<file path="src/rtl/mem_access_ctrl_if.sv">
// Request/response handshake and Memory strobe bundle for mem_access_ctrl.
// The master side is the CPU/Memory environment; the slave side is the controller.
interface mem_access_ctrl_if #(
  parameter int ADDR_W = 16,
  parameter int DATA_W = 16
) ();
  logic              req_valid;
  logic              req_ready;
  logic [1:0]        req_op;
  logic [ADDR_W-1:0] req_addr;
  logic [DATA_W-1:0] req_wdata;
  logic              rsp_valid;
  logic              rsp_ready;
  logic [DATA_W-1:0] rsp_rdata;
  logic              rsp_err;
  logic [ADDR_W-1:0] mem_address;
  logic [DATA_W-1:0] mem_data_to_write;
  logic              mem_writeif;
  logic              mem_readif;
  logic              mem_clear;
  logic [DATA_W-1:0] mem_output_data;

  modport master (
    output req_valid, req_op, req_addr, req_wdata, rsp_ready, mem_output_data,
    input  req_ready, rsp_valid, rsp_rdata, rsp_err,
    input  mem_address, mem_data_to_write, mem_writeif, mem_readif, mem_clear
  );

  modport slave (
    input  req_valid, req_op, req_addr, req_wdata, rsp_ready, mem_output_data,
    output req_ready, rsp_valid, rsp_rdata, rsp_err,
    output mem_address, mem_data_to_write, mem_writeif, mem_readif, mem_clear
  );
endinterface

</file>
<file path="src/rtl/mem_access_ctrl.sv">
// Single-outstanding initiator for the single-port Memory: turns read/write/clear
// requests into registered Memory strobes and returns one response per request.
module mem_access_ctrl #(
  parameter int ADDR_W    = 16,
  parameter int DATA_W    = 16,
  parameter int READ_LAT  = 1,
  parameter int MEM_DEPTH = 1024
) (
  input  logic            clk,
  input  logic            rst_n,
  mem_access_ctrl_if.slave bus
);

  typedef enum logic [2:0] {IDLE, WRITE, READ, CLEAR, RESP} state_t;

  localparam logic [1:0]      OP_READ  = 2'b00;
  localparam logic [1:0]      OP_WRITE = 2'b01;
  localparam logic [1:0]      OP_CLEAR = 2'b10;
  localparam logic [1:0]      OP_RSVD  = 2'b11;
  localparam logic [ADDR_W:0] DEPTH    = (ADDR_W+1)'(MEM_DEPTH);
  localparam logic [3:0]      LAT_M1   = 4'(READ_LAT - 1);

  state_t            state, state_nxt;
  logic [3:0]        lat_cnt, lat_cnt_nxt;
  logic              ready_nxt, rsp_valid_nxt, rsp_err_nxt;
  logic [DATA_W-1:0] rsp_rdata_nxt, wdata_nxt;
  logic [ADDR_W-1:0] addr_nxt;
  logic              writeif_nxt, readif_nxt, clear_nxt;

  // Clear ignores the address; every other opcode must target a real word.
  function automatic logic is_reject(input logic [1:0] op, input logic [ADDR_W-1:0] addr);
    return (op == OP_RSVD) || ((op != OP_CLEAR) && ({1'b0, addr} >= DEPTH));
  endfunction

  always_ff @(posedge clk or negedge rst_n) begin
    if (!rst_n) begin
      state                 <= IDLE;
      lat_cnt               <= '0;
      bus.req_ready         <= 1'b1;
      bus.rsp_valid         <= 1'b0;
      bus.rsp_rdata         <= '0;
      bus.rsp_err           <= 1'b0;
      bus.mem_address       <= '0;
      bus.mem_data_to_write <= '0;
      bus.mem_writeif       <= 1'b0;
      bus.mem_readif        <= 1'b0;
      bus.mem_clear         <= 1'b0;
    end else begin
      state                 <= state_nxt;
      lat_cnt               <= lat_cnt_nxt;
      bus.req_ready         <= ready_nxt;
      bus.rsp_valid         <= rsp_valid_nxt;
      bus.rsp_rdata         <= rsp_rdata_nxt;
      bus.rsp_err           <= rsp_err_nxt;
      bus.mem_address       <= addr_nxt;
      bus.mem_data_to_write <= wdata_nxt;
      bus.mem_writeif       <= writeif_nxt;
      bus.mem_readif        <= readif_nxt;
      bus.mem_clear         <= clear_nxt;
    end
  end

  always_comb begin
    state_nxt     = state;
    lat_cnt_nxt   = lat_cnt;
    ready_nxt     = bus.req_ready;
    rsp_valid_nxt = bus.rsp_valid;
    rsp_rdata_nxt = bus.rsp_rdata;
    rsp_err_nxt   = bus.rsp_err;
    addr_nxt      = bus.mem_address;
    wdata_nxt     = bus.mem_data_to_write;
    writeif_nxt   = 1'b0;
    readif_nxt    = 1'b0;
    clear_nxt     = 1'b0;

    unique case (state)
      IDLE: begin
        if (bus.req_valid && bus.req_ready) begin
          addr_nxt  = bus.req_addr;
          wdata_nxt = bus.req_wdata;
          ready_nxt = 1'b0;
          if (is_reject(bus.req_op, bus.req_addr)) begin
            state_nxt     = RESP;
            rsp_valid_nxt = 1'b1;
            rsp_err_nxt   = 1'b1;
            rsp_rdata_nxt = '0;
          end else begin
            unique case (bus.req_op)
              OP_WRITE: begin
                state_nxt   = WRITE;
                writeif_nxt = 1'b1;
              end
              OP_CLEAR: begin
                state_nxt = CLEAR;
                clear_nxt = 1'b1;
              end
              default: begin
                state_nxt   = READ;
                readif_nxt  = 1'b1;
                lat_cnt_nxt = LAT_M1;
              end
            endcase
          end
        end
      end
      WRITE, CLEAR: begin
        state_nxt     = RESP;
        rsp_valid_nxt = 1'b1;
        rsp_rdata_nxt = '0;
        rsp_err_nxt   = 1'b0;
      end
      READ: begin
        // readif stays up until the counter has covered READ_LAT cycles
        if (lat_cnt == 4'd0) begin
          state_nxt     = RESP;
          rsp_valid_nxt = 1'b1;
          rsp_rdata_nxt = bus.mem_output_data;
          rsp_err_nxt   = 1'b0;
        end else begin
          lat_cnt_nxt = lat_cnt - 4'd1;
          readif_nxt  = 1'b1;
        end
      end
      RESP: begin
        if (bus.rsp_ready) begin
          state_nxt     = IDLE;
          rsp_valid_nxt = 1'b0;
          ready_nxt     = 1'b1;
        end
      end
      default: begin
        state_nxt     = IDLE;
        rsp_valid_nxt = 1'b0;
        ready_nxt     = 1'b1;
      end
    endcase
  end

  logic unused_op_read;
  assign unused_op_read = ^OP_READ;

endmodule

</file>
<file path="src/flat_wrapper.sv">
// flat-port wrapper written by rule: the top's interface ports become plain ports
module mem_access_ctrl_flat 
#(
  parameter int ADDR_W    = 16,
  parameter int DATA_W    = 16,
  parameter int READ_LAT  = 1,
  parameter int MEM_DEPTH = 1024
)
  (clk, rst_n, bus_req_valid, bus_req_op, bus_req_addr, bus_req_wdata, bus_rsp_ready, bus_mem_output_data, bus_req_ready, bus_rsp_valid, bus_rsp_rdata, bus_rsp_err, bus_mem_address, bus_mem_data_to_write, bus_mem_writeif, bus_mem_readif, bus_mem_clear);
  mem_access_ctrl_if #(.ADDR_W(ADDR_W), .DATA_W(DATA_W)) bus_i ();
  input  logic clk;
  input  logic rst_n;
  input wire logic [$bits(bus_i.req_valid)-1:0] bus_req_valid;
  input wire logic [$bits(bus_i.req_op)-1:0] bus_req_op;
  input wire logic [$bits(bus_i.req_addr)-1:0] bus_req_addr;
  input wire logic [$bits(bus_i.req_wdata)-1:0] bus_req_wdata;
  input wire logic [$bits(bus_i.rsp_ready)-1:0] bus_rsp_ready;
  input wire logic [$bits(bus_i.mem_output_data)-1:0] bus_mem_output_data;
  output wire logic [$bits(bus_i.req_ready)-1:0] bus_req_ready;
  output wire logic [$bits(bus_i.rsp_valid)-1:0] bus_rsp_valid;
  output wire logic [$bits(bus_i.rsp_rdata)-1:0] bus_rsp_rdata;
  output wire logic [$bits(bus_i.rsp_err)-1:0] bus_rsp_err;
  output wire logic [$bits(bus_i.mem_address)-1:0] bus_mem_address;
  output wire logic [$bits(bus_i.mem_data_to_write)-1:0] bus_mem_data_to_write;
  output wire logic [$bits(bus_i.mem_writeif)-1:0] bus_mem_writeif;
  output wire logic [$bits(bus_i.mem_readif)-1:0] bus_mem_readif;
  output wire logic [$bits(bus_i.mem_clear)-1:0] bus_mem_clear;
  assign bus_i.req_valid = bus_req_valid;
  assign bus_i.req_op = bus_req_op;
  assign bus_i.req_addr = bus_req_addr;
  assign bus_i.req_wdata = bus_req_wdata;
  assign bus_i.rsp_ready = bus_rsp_ready;
  assign bus_i.mem_output_data = bus_mem_output_data;
  assign bus_req_ready = bus_i.req_ready;
  assign bus_rsp_valid = bus_i.rsp_valid;
  assign bus_rsp_rdata = bus_i.rsp_rdata;
  assign bus_rsp_err = bus_i.rsp_err;
  assign bus_mem_address = bus_i.mem_address;
  assign bus_mem_data_to_write = bus_i.mem_data_to_write;
  assign bus_mem_writeif = bus_i.mem_writeif;
  assign bus_mem_readif = bus_i.mem_readif;
  assign bus_mem_clear = bus_i.mem_clear;
  mem_access_ctrl #(.ADDR_W(ADDR_W), .DATA_W(DATA_W), .READ_LAT(READ_LAT), .MEM_DEPTH(MEM_DEPTH)) u_core (.clk(clk), .rst_n(rst_n), .bus(bus_i));
endmodule
</file>
<file path="config.mk">
export PLATFORM = ihp-sg13g2
export DESIGN_NAME = mem_access_ctrl_flat
export DESIGN_NICKNAME = d
export VERILOG_FILES = /design/src/rtl/mem_access_ctrl_if.sv /design/src/rtl/mem_access_ctrl.sv /design/src/flat_wrapper.sv
export SDC_FILE = /design/constraint.sdc
export NUM_CORES = 1
export LEC_CHECK = 0
export BUFFER_PORTS_ARGS = -buffer_cell sg13g2_buf_2
export CAP_MARGIN = 20
export CELL_PAD_IN_SITES_DETAIL_PLACEMENT = 1
export CELL_PAD_IN_SITES_GLOBAL_PLACEMENT = 2
export CORE_MARGIN = 25
export CORE_UTILIZATION = 30
export CTS_CLUSTER_DIAMETER = 30
export DETAILED_ROUTE_END_ITERATION = 10
export PLACE_DENSITY = 0.74
export SLEW_MARGIN = 20
export SYNTH_ARGS = -nofsm -noshare
export SYNTH_HDL_FRONTEND = slang
export SYNTH_SLANG_ARGS = --single-unit
</file>
<file path="constraint.sdc">
create_clock -name clk -period 1.1 [get_ports clk]
set_input_delay 0.055 -clock clk [delete_from_list [all_inputs] [get_ports clk]]
set_output_delay 0.055 -clock clk [all_outputs]
set_load 0.02 [all_outputs]
</file>
==> results of run 1 <==
power groups by stage:
| stage | Clock (µW) | Combinational [µW] | Sequential [µW] |
|---|---|---|---|
| final | 1720 | 2420 | 4430 |
| after global routing | 1850 | 2620 | 4520 |
| after CTS | 1750 | 2380 | 4420 |
| after detailed placement | 0 | 2250 | 4440 |
| after global placement | 0 | 2220 | 4420 |
| after floorplan | 0 | 925 | 4800 |
synth_stat cells, drive strengths merged:
cell type  number
or2             1
or4             2
nor4            4
nand2          18
mux2           32
nand3           1
dfrbpq         61
nand2b          5
nand3b          1
a21o            5
nor2            8
or3             1
buf             8
a221oi          3
a22oi           2
a21oi           5
nor2b           2
inv            22
nor3            6
xor2            1
o21ai          21
state kept, by name, indices dropped and copies added, names as in the netlist:
signal and count:
u_core.bus.mem_clear 1, u_core.bus.rsp_valid 1, u_core.bus.mem_address 16, u_core.bus.mem_data_to_write 16, u_core.lat_cnt 4, u_core.bus.rsp_rdata 16, u_core.bus.rsp_err 1, u_core.state 3
u_core.bus.req_ready 1, u_core.bus.mem_readif 1, u_core.bus.mem_writeif 1
repair_timing:
action                                 CTS  global route
resized for setup                        1            12
gates cloned                             0             0
hold buffers                            53             0
pin swaps                                1             7
endpoints found under the hold margin   56             0
setup buffers                            2             6
setup endpoints to repair               12            53
cells in the final DEF, fill, tap and decap left out, drive strengths merged:
cell	Yosys	layout
nand2	18	18
a221oi	3	3
or2	1	1
a21oi	5	5
dlygate4sd3	0	53
a21o	5	5
dfrbpq	61	61
nor4	4	4
or3	1	1
o21ai	21	21
buf	8	167
or4	2	2
nand2b	5	5
nor2	8	8
xor2	1	1
nand3b	1	1
nor3	6	6
nand3	1	1
inv	22	25
mux2	32	32
a22oi	2	2
nor2b	2	2
tightest hold or removal path, cell delays in order:
cell	delay [ns]
buf_2	0.06
or4_1	0.12
nor3_1	0.07
nand3b_1	0.07
nor2_1	0.03
cells by family (layout without fill, tap and decap cells):
logic type                Yosys count  in the layout  synth area share (%)
AOI/OAI and AO/OA                  36             36                  7.81
xor gates and xnor gates            1              1                 0.311
buffers and inverters              30            245                  5.83
DFF                                61             61                  64.0
muxes                              32             32                  12.4
and+or+nand+nor                    49             49                  9.63
routing by layer:
| metal | part of all wire, % | global-route usage (%) | up-vias |
|---|---|---|---|
| Metal4 | 0.25 | 0 | 0 |
| Metal5 | 0 | 0 | - |
| Metal3 | 43 | 8.88 | 9 |
| Metal1 | - | - | 1201 |
| Metal2 | 57 | 14.1 | 1026 |
area by class of cell:
| cell class | count | area, µm² | area share, % |
|---|---|---|---|
| clock buffers | 17 | 392 | 5.46 |
| clock inverters | 3 | 16.3 | 0.228 |
| inverters | 22 | 122 | 1.69 |
| multi-input cells | 118 | 1420 | 19.7 |
| flip-flops and latches | 61 | 3000 | 41.8 |
| repair buffers | 203 | 2230 | 31.1 |
how the worst min path moves through the flow:
stage | start | endpoint | slack [ns] | depth (start not counted)
floorplan | rst_n | u_core.bus.mem_address[0]$_DFFE_PN0P_ | 0.15 | 0
detailed placement | bus_mem_output_data[15] | u_core.bus.rsp_rdata[15]$_DFFE_PN0P_ | 0.22 | 3
global placement | bus_mem_output_data[10] | u_core.bus.rsp_rdata[10]$_DFFE_PN0P_ | 0.22 | 3
global route | bus_req_addr[10] | u_core.bus.mem_writeif$_DFF_PN0_ | 0.12 | 5
CTS | bus_req_addr[10] | u_core.bus.mem_writeif$_DFF_PN0_ | 0.08 | 5
finish | bus_req_addr[11] | u_core.bus.mem_writeif$_DFF_PN0_ | 0.11 | 5
stage by stage:
stage | setup TNS (ns) | power [µW] | hold slack [ns]
after floorplan | 0 | 5730 | 0.151
after global placement | 0 | 6640 | 0.218
after detailed placement | -0.339 | 6690 | 0.221
after CTS | 0 | 8550 | 0.0835
after global routing | -0.890 | 9000 | 0.117
final | 0 | 8560 | 0.110
==> flow_metrics.env, run 1 <==
export IMPL_outcome="finished, violations left"
export IMPL_violations="fanout limit"
export IMPL_crit_arrival_ns=1.31
export IMPL_period_share_pct=99.7
export IMPL_critPathTopFamily="compound AO/OA/AOI/OAI gates"
export IMPL_drc=0
export IMPL_tightest_slew_ns=0.236
export IMPL_pwr_share_comb_pct=28.2
export IMPL_finalNetCount=477
export IMPL_die_h_um=175
export IMPL_cp_common_cell="buf_4"
export IMPL_pre_cts_slack_ns=-0.0362
export IMPL_yosysTopAreaCell="dfrbpq_1"
export IMPL_cts_tree="built"
export IMPL_r2r_start="u_core.lat_cnt[0]$_DFFE_PN0P_"
export IMPL_avgRoutedWirePerCell_um=29.7
export IMPL_critPathCapture="u_core.bus.rsp_rdata[13]$_DFFE_PN0P_"
export IMPL_seqPwrFrac_pct=51.8
export IMPL_syn_area_um2=4670
export IMPL_die_w_um=175
export IMPL_cts_max_path_buffers=2
export IMPL_cp_required_ns=1.31
export IMPL_grt_pass1_vias=2550
export IMPL_metal2_length_um=7150
export IMPL_fin_crit_ns=1.10
export IMPL_fin_skew_ns=0.00280
export IMPL_syn_nets=263
export IMPL_dp_hpwl_um=9150
export IMPL_num_antenna_cells=0
export IMPL_critPathBufInv=2
export IMPL_max_cap_viol_count=0
export IMPL_post_synth_top_area_fraction_pct=64.0
export IMPL_leakagePower_uw=0.518
export IMPL_internal_power_uw=6450
export IMPL_p_sw_uw=2110
export IMPL_syn_area_per_cell_um2=22.3
export IMPL_htreeDepth=4
export IMPL_ant_nets=0
export IMPL_rsz0062_at_grt="yes"
export IMPL_synth_cell_types=26
export IMPL_reg2reg_slack_ns=0.003
export IMPL_p_clk_share_pct=20.0
export IMPL_timing_rr_end="u_core.bus.rsp_rdata[13]$_DFFE_PN0P_"
export IMPL_drive_gt1_share_pct=35.6
export IMPL_crit_chain="nor4_2, a21oi_2, a221oi_1, buf_4, buf_4, o21ai_1"
export IMPL_ios=108
export IMPL_place_congestion=0.539
export IMPL_fp_dieArea_um2=30500
export IMPL_cp_max_fo=8
export IMPL_reg2regPathDepth=6
export IMPL_nFillCells=973
export IMPL_finalWirelength_um=12600
export IMPL_grt_overflow=0
export IMPL_finalSetupViolations=0
export IMPL_path_clk_slew_ns=0.03
export IMPL_max_freq_mhz=912
export IMPL_initial_core_util_pct=31.1
export IMPL_grt_total_usage_pct=5.61
export IMPL_grt_start_max_net_pins=17
export IMPL_drt_iter0_markers=44
export IMPL_critPathKind="flop to flop"
export IMPL_root_buffer="buf_4"
export IMPL_place_area_um2=5790
export IMPL_clock_latency_ns=0.33
export IMPL_num_rows=32
export IMPL_slew_violations=0
export IMPL_start_kind="flop"
export IMPL_final_hold_viol_count=0
export IMPL_dp_cells=343
export IMPL_core_um2=15000
export IMPL_synth_seq_area_share_pct=64.0
export IMPL_cpPeakStageDelay_ns=0.19
export IMPL_fin_cells=424
export IMPL_antenna_found_initial=0
export IMPL_max_slew_margin_pct=90.6
export IMPL_io_buffers=107
export IMPL_drv_fanout=1
export IMPL_cts_buffers_inserted=17
export IMPL_final_util_pct=47.7
export IMPL_yosys_register_bits=61
export IMPL_ir_drop_uv=15900
export IMPL_grt_pass1_wl_um=18600
export IMPL_synthTopCellsByArea="dfrbpq_1 64%, mux2_1 12%, o21ai_1 4.1%, nand2_1 2.8%, buf_8 2.5%"
export IMPL_postLayoutCellArea_um2=7170
export IMPL_routed_via_count=2236
export IMPL_numClockSinks=61
export IMPL_path_depth=6
export IMPL_cp_startpoint="u_core.lat_cnt[0]$_DFFE_PN0P_"
export IMPL_firstDrtPassIters=4
export IMPL_wl_metal3_um=5410
export IMPL_cpMaxStageDelayCell="dfrbpq_2"
export IMPL_endpoint_kind="flop"
export IMPL_switching_share_pct=24.6
export IMPL_hold_path_class="input port to flop"
export IMPL_wl_metal4_um=31
export IMPL_taps=0
export IMPL_drt_vias_per_instance=5.27
export IMPL_setup_ws_ns=0.00311
export IMPL_synthToLayoutAreaGrowth_pct=53.6
export IMPL_ys_warn_count=1
export IMPL_powerDensity_nw_per_um2=1190
export IMPL_synthCells=209
No activity file was read; power rests on OpenSTA's default activity.
==> run 2, diff against run 1 <==
GPL_TIMING_DRIVEN = 0   (was unset)
==> run 2 against run 1 <==
- sequential power about the same
- critical path type unchanged
- wire length is 2.2% higher
- the flow finishes with violations (fanout limit, setup timing)
- largest cell class unchanged
- sequential share of layout area shrank 1.3 points
- register-to-register slack got worse by 0.02 ns
- non-clock buffer count down 2
- critical path depth increased by 1
- first-iteration DRC count increased by 32%
- combinational power is 8.3% higher
- total power up 2.8%
- die area did not move
- clock-buffer cell count unchanged
==> flow_metrics.env, run 2 (same netlist as run 1, synthesis figures left out) <==
export IMPL_max_slew_margin_pct=89.9
export IMPL_max_freq_mhz=898
export IMPL_avgRoutedWirePerCell_um=30.5
export IMPL_nFillCells=973
export IMPL_outcome="finished, violations left"
export IMPL_period_share_pct=101
export IMPL_start_kind="flop"
export IMPL_drt_iter0_markers=58
export IMPL_drv_fanout=1
export IMPL_hold_path_class="input port to async pin"
export IMPL_wl_metal3_um=5800
export IMPL_cts_max_path_buffers=2
export IMPL_seq_area_um2=3000
export IMPL_io_buffers=107
export IMPL_cp_max_fo=8
export IMPL_metal2_length_um=7060
export IMPL_fp_dieArea_um2=30500
export IMPL_final_common_cell="buf_2"
export IMPL_finalNetCount=475
export IMPL_fin_skew_ns=0.00361
export IMPL_drive_gt1_share_pct=37.2
export IMPL_grt_pass1_wl_um=19100
export IMPL_reg_top3="u_core.bus.mem_address (16), u_core.bus.mem_data_to_write (16), u_core.bus.rsp_rdata (16)"
export IMPL_r2r_start="u_core.lat_cnt[3]$_DFFE_PN0P_"
export IMPL_violations="fanout limit, setup timing"
export IMPL_initial_core_util_pct=31.1
export IMPL_ant_nets=0
export IMPL_synthToLayoutAreaGrowth_pct=58.7
export IMPL_setup_ws_ns=-0.0138
export IMPL_grt_start_max_net_pins=17
export IMPL_rsz0062_at_grt="yes"
export IMPL_powerDensity_nw_per_um2=1190
export IMPL_die_w_um=175
export IMPL_crit_chain="nor4_2, a21oi_2, a221oi_1, buf_4, buf_16, buf_16, o21ai_1"
export IMPL_ios=108
export IMPL_taps=0
export IMPL_ir_drop_uv=13700
export IMPL_power_uw=8800
export IMPL_dp_hpwl_um=9170
export IMPL_cpMaxStageDelayCell="dfrbpq_2"
export IMPL_num_antenna_cells=0
export IMPL_grt_pass1_vias=2563
export IMPL_endpoint_kind="flop"
export IMPL_die_h_um=175
export IMPL_root_buffer="buf_4"
export IMPL_fin_crit_ns=1.11
export IMPL_fin_cells=422
export IMPL_num_rows=32
export IMPL_grt_overflow=0
export IMPL_routed_via_count=2224
export IMPL_leakagePower_uw=0.509
export IMPL_antenna_found_initial=0
export IMPL_clock_latency_ns=0.33
export IMPL_critPathKind="flop to flop"
export IMPL_firstDrtPassIters=4
export IMPL_numClockSinks=61
export IMPL_path_clk_slew_ns=0.03
export IMPL_dp_cells=333
export IMPL_cts_buffers_inserted=17
export IMPL_cp_startpoint="u_core.lat_cnt[3]$_DFFE_PN0P_"
export IMPL_tightest_slew_ns=0.254
export IMPL_htreeDepth=4
export IMPL_finalWirelength_um=12900
export IMPL_wl_metal4_um=23
export IMPL_place_congestion=0.538
export IMPL_cp_common_cell="buf_16"
export IMPL_drt_vias_per_instance=5.27
export IMPL_core_um2=15000
export IMPL_cp_required_ns=1.31
export IMPL_final_hold_viol_count=0
export IMPL_multiInputGateArea_um2=1420
export IMPL_cts_tree="built"
export IMPL_layout_common_cells="112 x buf_2, 56 x dfrbpq_1, 53 x dlygate4sd3_1, 32 x mux2_1, 25 x buf_8"
export IMPL_slew_violations=0
export IMPL_grt_total_usage_pct=5.82
export IMPL_cpPeakStageDelay_ns=0.19
export IMPL_drc=0
export IMPL_finalSetupViolations=2
export IMPL_crit_arrival_ns=1.32
export IMPL_max_cap_viol_count=0
## run 2: cell count changes in the layout (fill, tap and decap cells not counted), moves of 4 or more
cell,previous run,this run
buf_8,17,25
buf_4,8,3
buf_16,0,4
buf_2,116,112
buf_1,26,21
## run 2: where the power goes
part	internal, µW	switching [µW]
Clock	1100	636
Combinational	1390	1230
Sequential	4150	299
## run 2: worst max-delay path: cells and delay by family (launching register included)
family	cells	cell delay (ns)
AOI/OAI and AO/OA	3	0.31
buffers and inverters	3	0.30
DFF	1	0.19
and+or+nand+nor	1	0.18
## run 2: cell type report
class / instances / share of cell area (%)
sequential: 61 / 40.5
clock inverter: 3 / 0.220
inverter: 22 / 1.71
clock buffer: 17 / 5.29
timing repair buffer: 194 / 30.9
multi-input combinational: 118 / 19.2
buffer: 7 / 2.30
## run 2: final timing paths
check	endpoint	slack, ns	cells after the start
setup / recovery	u_core.bus.rsp_rdata[13]$_DFFE_PN0P_	-0.01	7
hold / removal	u_core.bus.rsp_rdata[3]$_DFFE_PN0P_	0.05	2
setup reg to reg	u_core.bus.rsp_rdata[13]$_DFFE_PN0P_	-0.01	7
hold reg to reg	u_core.bus.rsp_err$_DFFE_PN0P_	0.29	2
max in group asynchronous	u_core.bus.rsp_rdata[11]$_DFFE_PN0P_	0.41	4
min in group clk	u_core.lat_cnt[3]$_DFFE_PN0P_	0.07	4
## run 2: metal layers
layer	track usage [%]	part of all wire (%)	up-vias
Metal3	9.37	45	4
Metal1	-	-	1188
Metal5	0	0	-
Metal4	0	0.18	0
Metal2	14.4	55	1032
## run 2: timing repair
item,CTS,global route
setup endpoints to repair,53,52
setup buffers,14,4
hold buffers,53,0
gates resized for setup,32,9
pin swaps,13,8
hold endpoints to repair,54,0
## run 2: per-stage QoR
| step | util [%] | worst slack, ns | hold WS [ns] | instance area (µm²) | setup TNS [ns] |
|---|---|---|---|---|---|
| finish | 49.3 | -0.0138 | 0.0537 | 7410 | -0.0205 |
| global route | 49.3 | -0.0873 | 0.0589 | 7410 | -1.33 |
| CTS | 49.1 | -0.0600 | 0.0646 | 7380 | -0.564 |
| detailed placement | 38.3 | -0.524 | 0.221 | 5760 | -20.85 |
| global placement | 37.5 | -0.170 | 0.216 | 5640 | -5.05 |
| floorplan | - | 0.0229 | 0.151 | 4670 | 0 |
==> run 3, diff against run 2 <==
ABC_AREA = 1   (was unset)
CORE_UTILIZATION = 29   (was 30)
PLACE_DENSITY = 0.85   (was 0.74)
==> run 3 against run 2 <==
- the flow still finishes with violations (fanout limit, setup timing)
- first-iteration DRC count grew 100%
- clock skew is essentially flat
- global-route usage grew 0.20 points
==> flow_metrics.env, run 3 <==
export IMPL_nFillCells=1021
export IMPL_finalNetCount=518
export IMPL_synthCells=229
export IMPL_final_hold_viol_count=0
export IMPL_syn_area_per_cell_um2=20.6
export IMPL_grt_pass1_vias=2727
export IMPL_final_util_pct=51.0
export IMPL_setup_ws_ns=-0.0243
export IMPL_ios=108
export IMPL_synthTopCellsByCount="63 x nand2_1, 61 x dfrbpq_1, 29 x mux2_1"
export IMPL_critPathTopFamily="buffers and inverters"
export IMPL_antenna_found_initial=0
export IMPL_place_congestion=0.554
export IMPL_crit_arrival_ns=1.34
export IMPL_synthToLayoutAreaGrowth_pct=70.8
export IMPL_post_synth_top_area_fraction_pct=63.3
export IMPL_cpPeakStageDelay_ns=0.19
export IMPL_final_common_cell="buf_2"
export IMPL_synth_seq_area_share_pct=63.3
export IMPL_fin_cells=465
export IMPL_rsz0062_at_grt="yes"
export IMPL_min_from="bus_req_op[1]"
export IMPL_ir_drop_uv=15800
export IMPL_clock_latency_ns=0.33
export IMPL_io_buffers=107
export IMPL_syn_nets=283
export IMPL_path_clk_slew_ns=0.03
export IMPL_reg2regPathDepth=11
export IMPL_max_cap_viol_count=0
export IMPL_syn_area_um2=4720
export IMPL_die_w_um=178
export IMPL_violations="fanout limit, setup timing"
export IMPL_initial_core_util_pct=29.8
export IMPL_endpoint_kind="flop"
export IMPL_fin_crit_ns=1.12
export IMPL_cts_tree="built"
export IMPL_wl_metal3_um=5640
export IMPL_synth_cell_types=21
export IMPL_drc=0
export IMPL_yosysTopAreaCell="dfrbpq_1"
export IMPL_firstDrtPassIters=4
export IMPL_htreeDepth=4
export IMPL_ant_nets=0
export IMPL_die_h_um=178
export IMPL_grt_pass1_wl_um=20600
export IMPL_cts_buffers_inserted=17
export IMPL_top_usage_layer="Metal2"
export IMPL_gr_usage_metal3_pct=8.86
export IMPL_tns_ns=-0.0965
export IMPL_period_share_pct=102
export IMPL_whs_path_depth=5
export IMPL_dp_hpwl_um=10100
export IMPL_routed_via_count=2495
export IMPL_drt_iter0_markers=117
export IMPL_cpMaxStageDelayCell="dfrbpq_2"
export IMPL_hold_path_class="input port to flop"
export IMPL_taps=0
export IMPL_finalSetupViolations=6
export IMPL_max_slew_margin_pct=89.5
export IMPL_fin_skew_ns=0.00398
export IMPL_cts_max_path_buffers=2
export IMPL_leakagePower_uw=0.518
export IMPL_synthTopCellsByArea="dfrbpq_1 63%, mux2_1 11%, nand2_1 9.7%, nand4_1 3.9%, buf_4 1.8%"
export IMPL_fp_dieArea_um2=31500
export IMPL_cp_max_fo=8
export IMPL_layout_common_cells="113 x buf_2, 55 x dfrbpq_1, 52 x dlygate4sd3_1, 40 x nand2_1, 38 x buf_1"
export IMPL_timing_rr_end="u_core.bus.rsp_rdata[13]$_DFFE_PN0P_"
export IMPL_num_rows=33
export IMPL_critPathBufInv=6
export IMPL_avgRoutedWirePerCell_um=30.6
export IMPL_grt_use_metal4_pct=0
export IMPL_metal2_length_um=8550
export IMPL_outcome="finished, violations left"
export IMPL_drive_gt1_share_pct=41.7
export IMPL_synth_most_common_cell="nand2_1"
export IMPL_hold_end="u_core.bus.mem_clear$_DFF_PN0_"
export IMPL_powerDensity_nw_per_um2=1230
export IMPL_grtUsagemetal2_pct=16.0
export IMPL_root_buffer="buf_4"
export IMPL_finalWirelength_um=14200
export IMPL_dp_cells=358
export IMPL_critPathKind="flop to flop"
export IMPL_power_uw=9880
export IMPL_yosys_register_bits=61
export IMPL_numClockSinks=61
export IMPL_grt_total_usage_pct=6.02
export IMPL_num_antenna_cells=0
export IMPL_start_kind="flop"
export IMPL_tightest_slew_ns=0.264
export IMPL_wl_metal4_um=58
export IMPL_r2r_start="u_core.state[1]$_DFFE_PN0P_"
export IMPL_core_um2=15800
export IMPL_drv_fanout=1
export IMPL_crit_chain="inv_1, nor3_2, buf_2, buf_8, a21oi_2, nand3_1, buf_8, buf_16, buf_16, nand2_2, nand2_1"
export IMPL_grt_overflow=0
export IMPL_synthFlopType="dfrbpq_1"
export IMPL_grt_start_max_net_pins=17
export IMPL_cp_required_ns=1.32
export IMPL_ys_warn_count=1
export IMPL_reg2reg_slack_ns=-0.02
export IMPL_reg_top3="u_core.bus.mem_address (16), u_core.bus.mem_data_to_write (16), u_core.bus.rsp_rdata (16)"
export IMPL_drt_vias_per_instance=5.37
export IMPL_max_freq_mhz=889
export IMPL_slew_violations=0
run 3: cell count changes in the layout (fill, tap and decap cells not counted), moves of 4 or more:
cell and change:
inv_1 -10, a21o_1 -4, o21ai_1 -15, buf_1 +17, buf_16 +8, nand2_1 +22, nand2b_1 -4, nand4_1 +17
nand2_2 +24, nand3_1 +7
run 3: where the power goes:
part | total (µW) | switching, µW | internal (µW)
Sequential | 4440 | 295 | 4140
Clock | 1750 | 650 | 1100
Combinational | 3690 | 1650 | 2040
run 3: worst max-delay path by stage:
stage	endpoint	startpoint	depth (start not counted)	slack [ns]
floorplan	u_core.bus.rsp_rdata[10]$_DFFE_PN0P_	u_core.lat_cnt[1]$_DFFE_PN0P_	7	0.13
global placement	u_core.bus.rsp_rdata[6]$_DFFE_PN0P_	u_core.state[1]$_DFFE_PN0P_	5	-0.03
detailed placement	u_core.bus.mem_data_to_write[6]$_DFFE_PN0P_	u_core.state[2]$_DFFE_PN0P_	9	-0.49
CTS	u_core.bus.rsp_rdata[10]$_DFFE_PN0P_	u_core.lat_cnt[0]$_DFFE_PN0P_	10	-0.06
global route	u_core.bus.rsp_rdata[10]$_DFFE_PN0P_	u_core.lat_cnt[1]$_DFFE_PN0P_	9	-0.12
finish	u_core.bus.rsp_rdata[13]$_DFFE_PN0P_	u_core.state[1]$_DFFE_PN0P_	11	-0.02
run 3: metrics by stage:
step | hold WS, ns | setup slack, ns | instance area [µm²]
global route | 0.0305 | -0.120 | 8060
floorplan | 0.152 | 0.128 | 4720
detailed placement | 0.234 | -0.487 | 5850
global placement | 0.232 | -0.0274 | 5690
CTS | 0.0178 | -0.0555 | 7510
finish | 0.0183 | -0.0243 | 8060
run 3: worst min-delay path, cell delays in order:
cell and delay (ns):
buf_2 0.06, inv_1 0.06, nor2_1 0.05, inv_1 0.04, nor2_1 0.04
run 3: layout make-up:
type | count | area, µm² | area share [%]
plain buffers | 11 | 337 | 4.19
clock buffers | 17 | 392 | 4.86
clock inverters | 3 | 16.3 | 0.203
inverters | 13 | 79.8 | 0.991
multi-input cells | 144 | 1600 | 19.9
flip-flops and latches | 61 | 3000 | 37.2
repair buffers | 216 | 2630 | 32.6
run 3: kinds of logic (layout without fill, tap and decap cells):
group | Yosys count | in the layout | share of synthesized area [%]
AO/OA/AOI/OAI | 10 | 10 | 2.12
XOR/XNOR | 1 | 1 | 0.308
buffers and inverters | 24 | 260 | 4.88
flip-flops | 61 | 61 | 63.3
multiplexers | 29 | 29 | 11.2
AND/OR/NAND/NOR | 104 | 104 | 18.2
run 3: timing repair:
item	in CTS	in global routing
setup buffers	16	25
endpoints found under the setup margin	57	47
cloned	0	0
pin swaps	8	26
endpoints found under the hold margin	52	0
resized for setup	51	51
hold buffers	52	0
run 3: routing by layer:
metal	vias to the layer above	part of all wire [%]
Metal3	18	40
Metal4	0	0.41
Metal5	-	0
Metal2	1185	60
Metal1	1292	-
